This run uses the IHP SG13G2 PDK with a modified .lib file. The gates' delay, capacitance and power values were changed, so the results differ from those of the original IHP SG13G2. The other PDK files (.lef, .gds, wire RC) are unchanged.

File: config.mk
export PLATFORM = ihp-sg13g2
export DESIGN_NAME = msp430_ram_arb
export DESIGN_NICKNAME = d
export VERILOG_FILES = /design/src/rtl/msp430_ram_arb.sv
export SDC_FILE = /design/constraint.sdc
export NUM_CORES = 1
export LEC_CHECK = 0
export ABC_AREA = 0
export BUFFER_PORTS_ARGS = -buffer_cell sg13g2_buf_1
export CAP_MARGIN = 20
export CORE_AREA = 22 22 136 139
export CTS_BUF_LIST = sg13g2_buf_16
export CTS_CLUSTER_SIZE = 7
export DETAILED_ROUTE_END_ITERATION = 10
export DIE_AREA = 0 0 158 161
export GPL_ROUTABILITY_DRIVEN = 0
export LIB_FILES = /design/modified/sg13g2_stdcell_typ_1p20V_25C.lib
export PLACE_DENSITY = 0.79
export SLEW_MARGIN = 10
export SYNTH_ARGS = -nofsm -noshare
export SYNTH_HDL_FRONTEND = slang
export SYNTH_SLANG_ARGS = --single-unit
File: constraint.sdc
create_clock -name ram_clk -period 1 [get_ports ram_clk]
set_input_delay 0.2 -clock ram_clk [delete_from_list [all_inputs] [get_ports ram_clk]]
set_output_delay 0.2 -clock ram_clk [all_outputs]
set_load 0.01 [all_outputs]
File: src/rtl/msp430_ram_arb.sv
// msp430_ram_arb: arbitrates one single-port SRAM (low-active cen/wen, 1-cycle
// registered read) between port 0 (CPU) and port 1 (DMA/debug).
// Optional build macro MSP430_RAM_ARB_RR_EN: when defined, conflicts are resolved
// round-robin (STARVE ignored); when undefined, port 0 has fixed priority and a
// wait counter forces port 1 through after STARVE consecutive denials.
//
// Handshake: a port raises p*_req and holds it (with addr/din/wen stable) until it
// sees p*_gnt in the same cycle; the access completes in that granted cycle.
// Reads return one cycle later as p*_rvalid with p*_dout; writes never return.
module msp430_ram_arb #(
  parameter int AW       = 6,
  parameter int DW       = 16,
  parameter int MEM_SIZE = 256,
  parameter int STARVE   = 4
) (
  input  logic          ram_clk,
  input  logic          ram_rst,
  input  logic          p0_req,
  input  logic [AW-1:0] p0_addr,
  input  logic [DW-1:0] p0_din,
  input  logic [1:0]    p0_wen,
  output logic          p0_gnt,
  output logic [DW-1:0] p0_dout,
  output logic          p0_rvalid,
  input  logic          p1_req,
  input  logic [AW-1:0] p1_addr,
  input  logic [DW-1:0] p1_din,
  input  logic [1:0]    p1_wen,
  output logic          p1_gnt,
  output logic [DW-1:0] p1_dout,
  output logic          p1_rvalid,
  output logic          acc_err,
  output logic [AW-1:0] ram_addr,
  output logic [DW-1:0] ram_din,
  output logic          ram_cen,
  output logic [1:0]    ram_wen,
  input  logic [DW-1:0] ram_dout
);

  localparam int        WORDS      = MEM_SIZE / 2;
  localparam logic [3:0] STARVE_CNT = 4'(STARVE);

  // Which port (if any) is owed read data next cycle.
  typedef enum logic [1:0] {RD_NONE, RD_P0, RD_P1} rd_owner_t;

  rd_owner_t     rd_owner, rd_owner_nxt;
  logic [3:0]    wait_cnt;
  logic          rd_oor;
  logic          acc_err_q;
  logic [AW-1:0] addr_q;
  logic [DW-1:0] din_q;
  logic [DW-1:0] p0_dout_q, p1_dout_q;

  logic          gnt0, gnt1, any_gnt, in_range, is_read;
  logic [AW-1:0] win_addr;
  logic [DW-1:0] win_din;
  logic [1:0]    win_wen;
  logic [DW-1:0] rd_data;

`ifdef MSP430_RAM_ARB_RR_EN
  // 0 = port 0 was granted last, 1 = port 1 was granted last.
  logic last_gnt;
`endif

  // Pick the winner for this cycle; no grants while reset is asserted.
  always_comb begin
    gnt0 = 1'b0;
    gnt1 = 1'b0;
    if (!ram_rst) begin
`ifdef MSP430_RAM_ARB_RR_EN
      if (p0_req && p1_req) begin
        if (last_gnt) gnt0 = 1'b1;
        else          gnt1 = 1'b1;
      end else begin
        gnt0 = p0_req;
        gnt1 = p1_req;
      end
`else
      if (p1_req && (!p0_req || wait_cnt == STARVE_CNT)) gnt1 = 1'b1;
      else                                                gnt0 = p0_req;
`endif
    end
  end

  // Mux the winner onto the RAM port and work out the read-return owner.
  always_comb begin
    any_gnt      = gnt0 | gnt1;
    win_addr     = gnt1 ? p1_addr : p0_addr;
    win_din      = gnt1 ? p1_din  : p0_din;
    win_wen      = gnt1 ? p1_wen  : p0_wen;
    in_range     = 32'(win_addr) < 32'(WORDS);
    is_read      = any_gnt && (win_wen == 2'b11);
    rd_owner_nxt = RD_NONE;
    if (is_read) rd_owner_nxt = gnt1 ? RD_P1 : RD_P0;
  end

  // Output drive; address/data hold their last granted value while idle.
  always_comb begin
    p0_gnt    = gnt0;
    p1_gnt    = gnt1;
    ram_cen   = !(any_gnt && in_range);
    ram_wen   = any_gnt ? win_wen : 2'b11;
    ram_addr  = ram_rst ? '0 : (any_gnt ? win_addr : addr_q);
    ram_din   = ram_rst ? '0 : (any_gnt ? win_din  : din_q);
    rd_data   = rd_oor ? '0 : ram_dout;
    p0_rvalid = !ram_rst && (rd_owner == RD_P0);
    p1_rvalid = !ram_rst && (rd_owner == RD_P1);
    p0_dout   = ram_rst ? '0 : (p0_rvalid ? rd_data : p0_dout_q);
    p1_dout   = ram_rst ? '0 : (p1_rvalid ? rd_data : p1_dout_q);
    acc_err   = !ram_rst && acc_err_q;
  end

  // Read-owner state register plus out-of-range tracking.
  always_ff @(posedge ram_clk) begin
    if (ram_rst) begin
      rd_owner  <= RD_NONE;
      rd_oor    <= 1'b0;
      acc_err_q <= 1'b0;
    end else begin
      rd_owner  <= rd_owner_nxt;
      rd_oor    <= is_read && !in_range;
      acc_err_q <= any_gnt && !in_range;
    end
  end

  // Port-1 starvation counter, saturating at STARVE.
  always_ff @(posedge ram_clk) begin
    if (ram_rst) begin
      wait_cnt <= 4'd0;
    end else if (!p1_req || gnt1) begin
      wait_cnt <= 4'd0;
    end else if (wait_cnt != STARVE_CNT) begin
      wait_cnt <= wait_cnt + 4'd1;
    end
  end

  // Hold last RAM address/data and each port's last read data.
  always_ff @(posedge ram_clk) begin
    if (ram_rst) begin
      addr_q    <= '0;
      din_q     <= '0;
      p0_dout_q <= '0;
      p1_dout_q <= '0;
    end else begin
      if (any_gnt) begin
        addr_q <= win_addr;
        din_q  <= win_din;
      end
      if (p0_rvalid) p0_dout_q <= rd_data;
      if (p1_rvalid) p1_dout_q <= rd_data;
    end
  end

`ifdef MSP430_RAM_ARB_RR_EN
  // Remember who won last so the other port wins the next conflict.
  always_ff @(posedge ram_clk) begin
    if (ram_rst)      last_gnt <= 1'b1;
    else if (any_gnt) last_gnt <= gnt1;
  end
`endif

endmodule
File: ihp-sg13g2_excerpts/config.mk
# Excerpt of ihp-sg13g2/config.mk
# A value set with ?= is a default, which the design's own settings replace.
export DONT_USE_CELLS += \
sg13g2_lgcp_1 \
sg13g2_sighold \
sg13g2_slgcp_1 \
sg13g2_dfrbp_2
export MIN_ROUTING_LAYER    ?= Metal2
export MAX_ROUTING_LAYER    ?= Metal5
File: ihp-sg13g2_excerpts/tech.lef
# Excerpt of ihp-sg13g2/lef/sg13g2_tech.lef
LAYER Metal1
  TYPE ROUTING ;
  DIRECTION HORIZONTAL ;
  PITCH 0.42 ;
  WIDTH 0.16 ;
END Metal1
LAYER Metal2
  TYPE ROUTING ;
  DIRECTION VERTICAL ;
  PITCH 0.48 ;
  WIDTH 0.20 ;
END Metal2
LAYER Metal3
  TYPE ROUTING ;
  DIRECTION HORIZONTAL ;
  PITCH 0.42 ;
  WIDTH 0.20 ;
END Metal3
LAYER Metal4
  TYPE ROUTING ;
  DIRECTION VERTICAL ;
  PITCH 0.48 ;
  WIDTH 0.20 ;
END Metal4
LAYER Metal5
  TYPE ROUTING ;
  DIRECTION HORIZONTAL ;
  PITCH 0.42 ;
  WIDTH 0.20 ;
END Metal5
# Excerpt of ihp-sg13g2/lef/sg13g2_stdcell.lef
SITE CoreSite
  CLASS CORE ;
  SIZE 0.48 BY 3.78 ;
END CoreSite
File: ihp-sg13g2_excerpts/setRC.tcl
# Excerpt of ihp-sg13g2/setRC.tcl
# Resistance in kohm and capacitance in pF, per um of wire. Final timing uses extracted values instead.
set_layer_rc -layer Metal2 -resistance 2.53519E-03 -capacitance 1.69121E-04
set_layer_rc -layer Metal3 -resistance 1.54329E-03 -capacitance 1.82832E-04
set_layer_rc -layer Metal4 -resistance 6.31424E-04 -capacitance 1.66454E-04
set_layer_rc -layer Metal5 -resistance 6.84051E-04 -capacitance 8.57431E-05
set_wire_rc -signal -resistance 2.07259E-03 -capacitance 1.73072E-04
set_wire_rc -clock -resistance 2.48603E-03 -capacitance 1.44812E-04
File: ihp-sg13g2_excerpts/modified/cells.lib
/* Modified .lib (not the original IHP SG13G2 values) */
/* An excerpt, not the whole library; the values are the modified ones that the flow read. Cells:
   for some kinds of gate, the type with the most total area after synthesis. Some cells of the
   worst setup path after synthesis are included. Some of that path's arcs have their delay table,
   with only the index points near the path's slews and loads. Further tables are examples, with
   their first few index points only. Everything else is left out. */
/* /design/modified/sg13g2_stdcell_typ_1p20V_25C.lib (modified) */
library (sg13g2_stdcell_typ_1p20V_25C) {
  delay_model : table_lookup;
  capacitive_load_unit (1,pf);
  leakage_power_unit : "1pW";
  time_unit : "1ns";
  voltage_unit : "1V";
  nom_voltage : 1.2;
  power_lut_template (POWER_7x7ds1) {
    variable_1 : input_transition_time;
    variable_2 : total_output_net_capacitance;
  }
  lu_table_template (TIMING_DELAY_7x7ds1) {
    variable_1 : input_net_transition;
    variable_2 : total_output_net_capacitance;
  }
  power_lut_template (passive_POWER_7x1ds1) {
    variable_1 : input_transition_time;
  }
  cell (sg13g2_a21oi_1) {
    area : 9.072;
    cell_leakage_power : 95.0159;
    pin (Y) {
      direction : "output";
      function : "!((A1*A2)+B1)";
      timing () {
        related_pin : "A1";
        timing_sense : negative_unate;
        timing_type : combinational;
        cell_rise (TIMING_DELAY_7x7ds1) {
          index_1 ("0.0186, 0.0966");
          index_2 ("0.001, 0.0234, 0.039");
          values ( \
            "0.0333062, 0.126879, 0.190803", \
            "0.0515799, 0.149925, 0.214149" \
          );
        }
      }
    }
    pin (A1) {
      direction : "input";
      capacitance : 0.00430991;
    }
    pin (A2) {
      direction : "input";
      capacitance : 0.00436077;
    }
    pin (B1) {
      direction : "input";
      capacitance : 0.00411595;
    }
  }
  cell (sg13g2_and3_1) {
    area : 12.7008;
    cell_leakage_power : 123.196;
    pin (X) {
      direction : "output";
      function : "(A*B*C)";
      timing () {
        related_pin : "A";
        timing_sense : positive_unate;
        timing_type : combinational;
        cell_rise (TIMING_DELAY_7x7ds1) {
          index_1 ("0.0186, 0.0966, 0.174");
          index_2 ("0.001, 0.0234");
          values ( \
            "0.0620313, 0.114201", \
            "0.083973, 0.136494", \
            "0.0999458, 0.153526" \
          );
        }
      }
    }
    pin (A) {
      direction : "input";
      capacitance : 0.00360072;
    }
    pin (B) {
      direction : "input";
      capacitance : 0.00357046;
    }
    pin (C) {
      direction : "input";
      capacitance : 0.00358192;
    }
  }
  cell (sg13g2_buf_1) {
    area : 7.2576;
    cell_leakage_power : 98.1821;
    pin (X) {
      direction : "output";
      function : "A";
      timing () {
        related_pin : "A";
        timing_sense : positive_unate;
        timing_type : combinational;
        cell_rise (TIMING_DELAY_7x7ds1) {
          index_1 ("0.0186, 0.0966");
          index_2 ("0.0234, 0.039, 0.0648");
          values ( \
            "0.115315, 0.158891, 0.230819", \
            "0.149228, 0.192875, 0.26469" \
          );
        }
      }
    }
    pin (A) {
      direction : "input";
      capacitance : 0.00219549;
    }
  }
  cell (sg13g2_dfrbpq_1) {
    area : 48.9888;
    cell_leakage_power : 449.254;
    pin (Q) {
      direction : "output";
      function : "IQ";
      timing () {
        related_pin : "CLK";
        timing_sense : non_unate;
        timing_type : rising_edge;
        cell_rise (TIMING_DELAY_7x7ds1) {
          index_1 ("0.0186, 0.0966");
          index_2 ("0.001, 0.0234");
          values ( \
            "0.146933, 0.208263", \
            "0.18225, 0.24412" \
          );
        }
      }
    }
    pin (CLK) {
      direction : "input";
      capacitance : 0.00315744;
      internal_power () {
        rise_power (passive_POWER_7x1ds1) {
          index_1 ("0.0186, 0.0966, 0.174");
          values ( \
            "0.0140294, 0.0135388, 0.0135724" \
          );
        }
      }
    }
    pin (D) {
      direction : "input";
      capacitance : 0.00161837;
    }
    pin (RESET_B) {
      direction : "input";
      capacitance : 0.00579879;
    }
    ff (IQ,IQN) {
      clear : "RESET_B'";
      clocked_on : "CLK";
      next_state : "D";
    }
  }
  cell (sg13g2_inv_2) {
    area : 7.2576;
    cell_leakage_power : 161.224;
    pin (Y) {
      direction : "output";
      function : "!(A)";
      timing () {
        related_pin : "A";
        timing_sense : negative_unate;
        timing_type : combinational;
        cell_rise (TIMING_DELAY_7x7ds1) {
          index_1 ("0.0186, 0.0966");
          index_2 ("0.001, 0.0468, 0.078");
          values ( \
            "0.0146631, 0.0691277, 0.10459", \
            "0.0276041, 0.103907, 0.140792" \
          );
        }
      }
    }
    pin (A) {
      direction : "input";
      capacitance : 0.00715035;
    }
  }
  cell (sg13g2_mux2_1) {
    area : 18.144;
    cell_leakage_power : 273.436;
    pin (X) {
      direction : "output";
      function : "(!S*A0)+(S*A1)";
      timing () {
        related_pin : "A0";
        timing_sense : positive_unate;
        timing_type : combinational;
        cell_rise (TIMING_DELAY_7x7ds1) {
          index_1 ("0.0186, 0.0966, 0.174");
          index_2 ("0.001, 0.0234");
          values ( \
            "0.0878716, 0.166418", \
            "0.127371, 0.206288", \
            "0.154251, 0.234161" \
          );
        }
      }
    }
    pin (A0) {
      direction : "input";
      capacitance : 0.00269713;
    }
    pin (A1) {
      direction : "input";
      capacitance : 0.00279807;
    }
    pin (S) {
      direction : "input";
      capacitance : 0.0048988;
    }
  }
  cell (sg13g2_nand2_1) {
    area : 7.2576;
    cell_leakage_power : 109.682;
    pin (Y) {
      direction : "output";
      function : "!(A*B)";
      internal_power () {
        related_pin : "B";
        rise_power (POWER_7x7ds1) {
          index_1 ("0.0186, 0.0966, 0.174");
          index_2 ("0.001, 0.0234, 0.039");
          values ( \
            "0.00235932, 0.00253777, 0.00250792", \
            "0.00217481, 0.00237313, 0.00237941", \
            "0.00231552, 0.00229854, 0.00234342" \
          );
        }
      }
    }
    pin (A) {
      direction : "input";
      capacitance : 0.00372285;
    }
    pin (B) {
      direction : "input";
      capacitance : 0.00384177;
    }
  }
  cell (sg13g2_nand2b_1) {
    area : 9.072;
    pin (Y) {
      direction : "output";
      function : "!(!A_N*B)";
      timing () {
        related_pin : "A_N";
        timing_sense : positive_unate;
        timing_type : combinational;
        cell_rise (TIMING_DELAY_7x7ds1) {
          index_1 ("0.0966, 0.174");
          index_2 ("0.001, 0.0234");
          values ( \
            "0.0692073, 0.122703", \
            "0.0862448, 0.14023" \
          );
        }
      }
    }
    pin (A_N) {
      direction : "input";
      capacitance : 0.00289241;
    }
    pin (B) {
      direction : "input";
      capacitance : 0.00390273;
    }
  }
  cell (sg13g2_nor3_1) {
    area : 9.072;
    cell_leakage_power : 151.184;
    pin (Y) {
      direction : "output";
      function : "!(A+B+C)";
      internal_power () {
        related_pin : "C";
        rise_power (POWER_7x7ds1) {
          index_1 ("0.0186, 0.0966");
          index_2 ("0.001, 0.0234");
          values ( \
            "0.00270408, 0.00300153", \
            "0.00258119, 0.00280624" \
          );
        }
      }
    }
    pin (A) {
      direction : "input";
      capacitance : 0.00403471;
    }
    pin (B) {
      direction : "input";
      capacitance : 0.00404983;
    }
    pin (C) {
      direction : "input";
      capacitance : 0.00388434;
    }
  }
  cell (sg13g2_nor4_1) {
    area : 10.8864;
    pin (Y) {
      direction : "output";
      function : "!(A+B+C+D)";
      timing () {
        related_pin : "D";
        timing_sense : negative_unate;
        timing_type : combinational;
        cell_rise (TIMING_DELAY_7x7ds1) {
          index_1 ("0.0186, 0.0966");
          index_2 ("0.001, 0.0234");
          values ( \
            "0.0556003, 0.265734", \
            "0.0746775, 0.285605" \
          );
        }
      }
    }
    pin (A) {
      direction : "input";
      capacitance : 0.00400224;
    }
    pin (B) {
      direction : "input";
      capacitance : 0.00402402;
    }
    pin (C) {
      direction : "input";
      capacitance : 0.00398292;
    }
    pin (D) {
      direction : "input";
      capacitance : 0.00379567;
    }
  }
  cell (sg13g2_o21ai_1) {
    area : 9.072;
    cell_leakage_power : 207.69;
    pin (Y) {
      direction : "output";
      function : "!((A1+A2)*B1)";
      timing () {
        related_pin : "A2";
        timing_sense : negative_unate;
        timing_type : combinational;
        cell_fall (TIMING_DELAY_7x7ds1) {
          index_1 ("0.0966, 0.174, 0.3294");
          index_2 ("0.001, 0.0234");
          values ( \
            "0.0488012, 0.131618", \
            "0.0587116, 0.154169", \
            "0.0704354, 0.190483" \
          );
        }
      }
    }
    pin (A1) {
      direction : "input";
      capacitance : 0.00367499;
    }
    pin (A2) {
      direction : "input";
      capacitance : 0.00364125;
    }
    pin (B1) {
      direction : "input";
      capacitance : 0.0034985;
    }
  }
  cell (sg13g2_tiehi) {
    area : 7.2576;
    cell_leakage_power : 83.6152;
    pin (L_HI) {
      direction : "output";
      function : "1";
    }
  }
  cell (sg13g2_xnor2_1) {
    area : 14.5152;
    cell_leakage_power : 167.5;
    pin (Y) {
      direction : "output";
      function : "!(A^B)";
      timing () {
        related_pin : "A";
        timing_sense : non_unate;
        timing_type : combinational;
        cell_rise (TIMING_DELAY_7x7ds1) {
          index_1 ("0.0186, 0.0966, 0.174");
          index_2 ("0.001, 0.0234");
          values ( \
            "0.0467806, 0.160317", \
            "0.0704665, 0.187981", \
            "0.0851806, 0.211876" \
          );
        }
      }
    }
    pin (A) {
      direction : "input";
      capacitance : 0.00798294;
    }
    pin (B) {
      direction : "input";
      capacitance : 0.0072254;
    }
  }
}
(results with the modified .lib)
# Use of the excerpt's cells after synthesis

Instances and area:

| cell type        | count | total area (um^2) |
|---|---|---|
| dfrbpq_1         | 60    | 2939.3 |
| nand2_1          | 66    | 479.0 |
| nor3_1           | 46    | 417.3 |
| mux2_1           | 22    | 399.2 |
| a21oi_1          | 38    | 344.7 |
| nor4_1           | 22    | 239.5 |
| o21ai_1          | 26    | 235.9 |
| buf_1            | 16    | 116.1 |
| nand2b_1         | 7     | 63.5 |
| and3_1           | 2     | 25.4 |
| xnor2_1          | 1     | 14.5 |
| inv_2            | 1     | 7.3 |
| tiehi            | 1     | 7.3 |
| other types (11) | 52    | 489.9 |
| all cells        | 360   | 5778.9 |

# Worst setup path after synthesis, arc by arc

OpenSTA, ideal clock, no wires.

Kind: in2out
Input arrival: 0.2000 ns

Arcs:

| cell type | arc    | transitions | input slew (ns) | load capacitance (pF) | cell delay (ns) |
|---|---|---|---|---|---|
| buf_2     | A->X   | rise->rise  | 0.0000          | 0.0117                | 0.0635 |
| buf_2     | A->X   | rise->rise  | 0.0351          | 0.0474                | 0.1352 |
| nand2b_1  | A_N->Y | rise->rise  | 0.1055          | 0.0125                | 0.0986 |
| buf_1     | A->X   | rise->rise  | 0.0523          | 0.0384                | 0.1720 |
| o21ai_1   | A2->Y  | rise->fall  | 0.1644          | 0.0037                | 0.0687 |
| nor4_1    | D->Y   | fall->rise  | 0.0448          | 0.0116                | 0.1616 |

Data arrival time: 0.8998 ns
Required time: 0.8000 ns
Setup slack: -0.0998 ns

(results with the modified .lib)
==> flow_summary.ini <==
[status]
status = finished, violations left
violations = max-fanout violations, negative setup slack

[timing]
drv_slew = 0
drv_fanout = 1
worst_pin_slew_ns = 0.334
setup_viol = 62
period_share_pct = 124
slew_headroom_pct = 86.7
clock_skew_ns = 0.0151
period_needed_ns = 1.24
final-hold-violation-count = 0
fin_ws_ns = -0.243
rsz0062_at_grt = yes
fmax_ghz = 0.804

[synthesis]
synthSimpleGateAreaFrac_pct = 26.1
synth-seq-area-share_pct = 50.9
synth-xor-area-share_pct = 0.502
avgSynthCellArea_sq_um = 16.1
synth_top_cell_area_share_pct = 50.9
synth_compound_area_share_pct = 10.0
synth_comb_area_leader = simple AND/OR/NAND/NOR gates
synthCells = 360
synth_area_leaders = dfrbpq_1 (51%), nand2_1 (8.3%), nor3_1 (7.2%)
synth.area.mux_share_pct = 6.91
synth_seq_cells = 60
netlist.top_cell.by_area = dfrbpq_1
yosysUniqueCellTypes = 24
ys_warn_count = 1
synthesis.area_sq_um = 5780

[die]
io_pins = 130
core_area_sq_um = 12900
taps = 0
start_util_pct = 44.8
die_w_microns = 158
rows = 30
die_height_microns = 161
die_area_sq_um = 25400

[grt]
overflow = 0
antenna_found_initial = 0
grt_pass1_wl_microns = 29600
grt_max_degree = 17
first_global_vias = 3964
grt_usage_pct = 10.7

[setup_path]
crit_required_ns = 0.80
crit_fanout = 8
start_kind = register
arrival_ns = 1.04
reg2regPathDepth = 11
critical_path_class = reg2out
end_kind = output port

[min_path]
hold_class = in2reg
hold_depth = 2

[power]
power.leakage_nw = 293
pwr_density_cell_nw_per_um2 = 816
internal_power_mw = 7.29
p_clk_share_pct = 42.0
report.power.total_mw = 8.87
comb_power_share_pct = 9.5
p_seq_share_pct = 48.4
p_switching_mw = 1.58
vdd_drop_max_uv = 14100
switching_share_pct = 17.8

[layout]
final_common_cell = buf_1
area_growth_syn_to_layout_pct = 88.1
fin_nets = 746
final_layout_size_suffix_gt1_share_pct = 41.4
final_cell_mix = buf_1 (150), tiehi (60), dfrbpq_1 (55)
insertedDiodeCount = 0

[clocking]
clk_pin_slew_ns = 0.02
cts-root-buf = buf_16
clockBufferDepth = 2
clk_latency_ns = 0.22
cts_buffers = 17
cts_htree_levels = 4
numClockSinks = 60
cts_tree = built
cts_hold_buf = 0

[placement]
io_buffers = 128
place_ws_ns = -0.168
dp_hpwl_microns = 12800

[route]
drt_drc_violations_left = 0
avgViaCountPerCell = 6.06
drt_iter0_markers = 412
wl_per_cell_microns = 32.8
vias = 4189
firstDrtPassIters = 5
postRouteAntennaNets = 0
wirelength_microns = 22700

[flow_run]
max-cap-violations = 0
worst max-delay path, cell delays in order, from the launching register on:
cell	delay (ns)
dfrbpq_2	0.19
inv_2	0.03
nor4_2	0.09
buf_8	0.13
buf_1	0.09
nor3_1	0.04
nor4_2	0.13
buf_2	0.13
per-stage QoR:
stage          hold WS [ns]  instance area (sq um)  TNS, ns  util (%)  instances
6_report              0.155                  10900    -9.25      84.2        691
5_1_grt               0.146                  10900   -12.47      84.2        691
4_1_cts               0.142                  10400    -7.82      80.5        685
3_5_place_dp          0.261                   7930    -3.90      61.5        589
3_3_place_gp          0.256                   7930    -2.92      61.5        589
2_1_floorplan         0.271                   6440   -0.261         -        419
synthesized netlist by cell type:
cell type and count:
a21oi_1 38, nand3b_1 1, inv_2 1, mux2_1 22, xor2_1 1, nor4_1 22, buf_1 16, nor3_1 46
nand2_1 66, inv_1 1, nor2_1 29, buf_2 9, dfrbpq_1 60, xnor2_1 1, buf_8 3, and3_1 2
nor4_2 1, nor2b_1 2, tielo 1, nand3_1 2, buf_4 2, tiehi 1, nand2b_1 7, o21ai_1 26
path summary, 6_finish.rpt:
path	startpoint	end	slack, ns
max	wait_cnt[2]$_SDFFE_PP0P_	ram_addr[4]	-0.24
min	p0_wen[0]	rd_owner[0]$_SDFF_PP0_	0.15
max reg2reg	rd_owner[0]$_SDFF_PP0_	p1_dout_q[13]$_DFF_P_	-0.14
min reg2reg	p0_dout_q[7]$_DFF_P_	p0_dout_q[7]$_DFF_P_	0.27
final cells by class:
class,instances,area (sq um)
fill,392,2030
clock buffer,17,771
clock inverter,15,81.6
inverter,2,14.5
timing repair buffer,270,3240
tie,61,443
multi-input combinational,266,3370
sequential,60,2950
registers in the layout, summed over array words and instances (netlist names):
name / cells
din_q: 16
p0_dout_q: 16
rd_owner: 2
addr_q: 6
p1_dout_q: 16
wait_cnt: 4
power groups by stage:
| stage | Combinational [mW] | Clock, mW | Sequential, mW |
|---|---|---|---|
| 2_1_floorplan | 0.350 | 0 | 4.31 |
| 3_3_place_gp | 0.599 | 0 | 4.32 |
| 3_5_place_dp | 0.617 | 0 | 4.32 |
| 4_1_cts | 0.756 | 3.71 | 4.29 |
| 5_1_grt | 0.893 | 3.86 | 4.30 |
| 6_report | 0.846 | 3.73 | 4.29 |
what timing repair did:
item | CTS | global route
setup buffers | 65 | 30
resized for setup | 200 | 67
gates cloned | 0 | 0
endpoints found under the setup margin | 60 | 68
pin swaps | 39 | 49
metal layers:
| metal | part of all wire, % | GRT usage, % | vias to the layer above | wire length [microns] |
|---|---|---|---|---|
| Metal1 | - | - | 1901 | - |
| Metal2 | 50 | 28.7 | 1969 | 11300 |
| Metal3 | 39 | 15.3 | 317 | 8840 |
| Metal4 | 11 | 0.482 | 2 | 2420 |
| Metal5 | 0.20 | 0 | - | 46 |
cell families after synthesis:
| logic type | count (synthesis) |
|---|---|
| AND/OR/NAND/NOR | 178 |
| buffers and inverters | 32 |
| XOR/XNOR | 2 |
| multiplexers | 22 |
| other | 2 |
| flip-flops | 60 |
| AO/OA/AOI/OAI | 64 |
(Power assumes the default switching activity.)
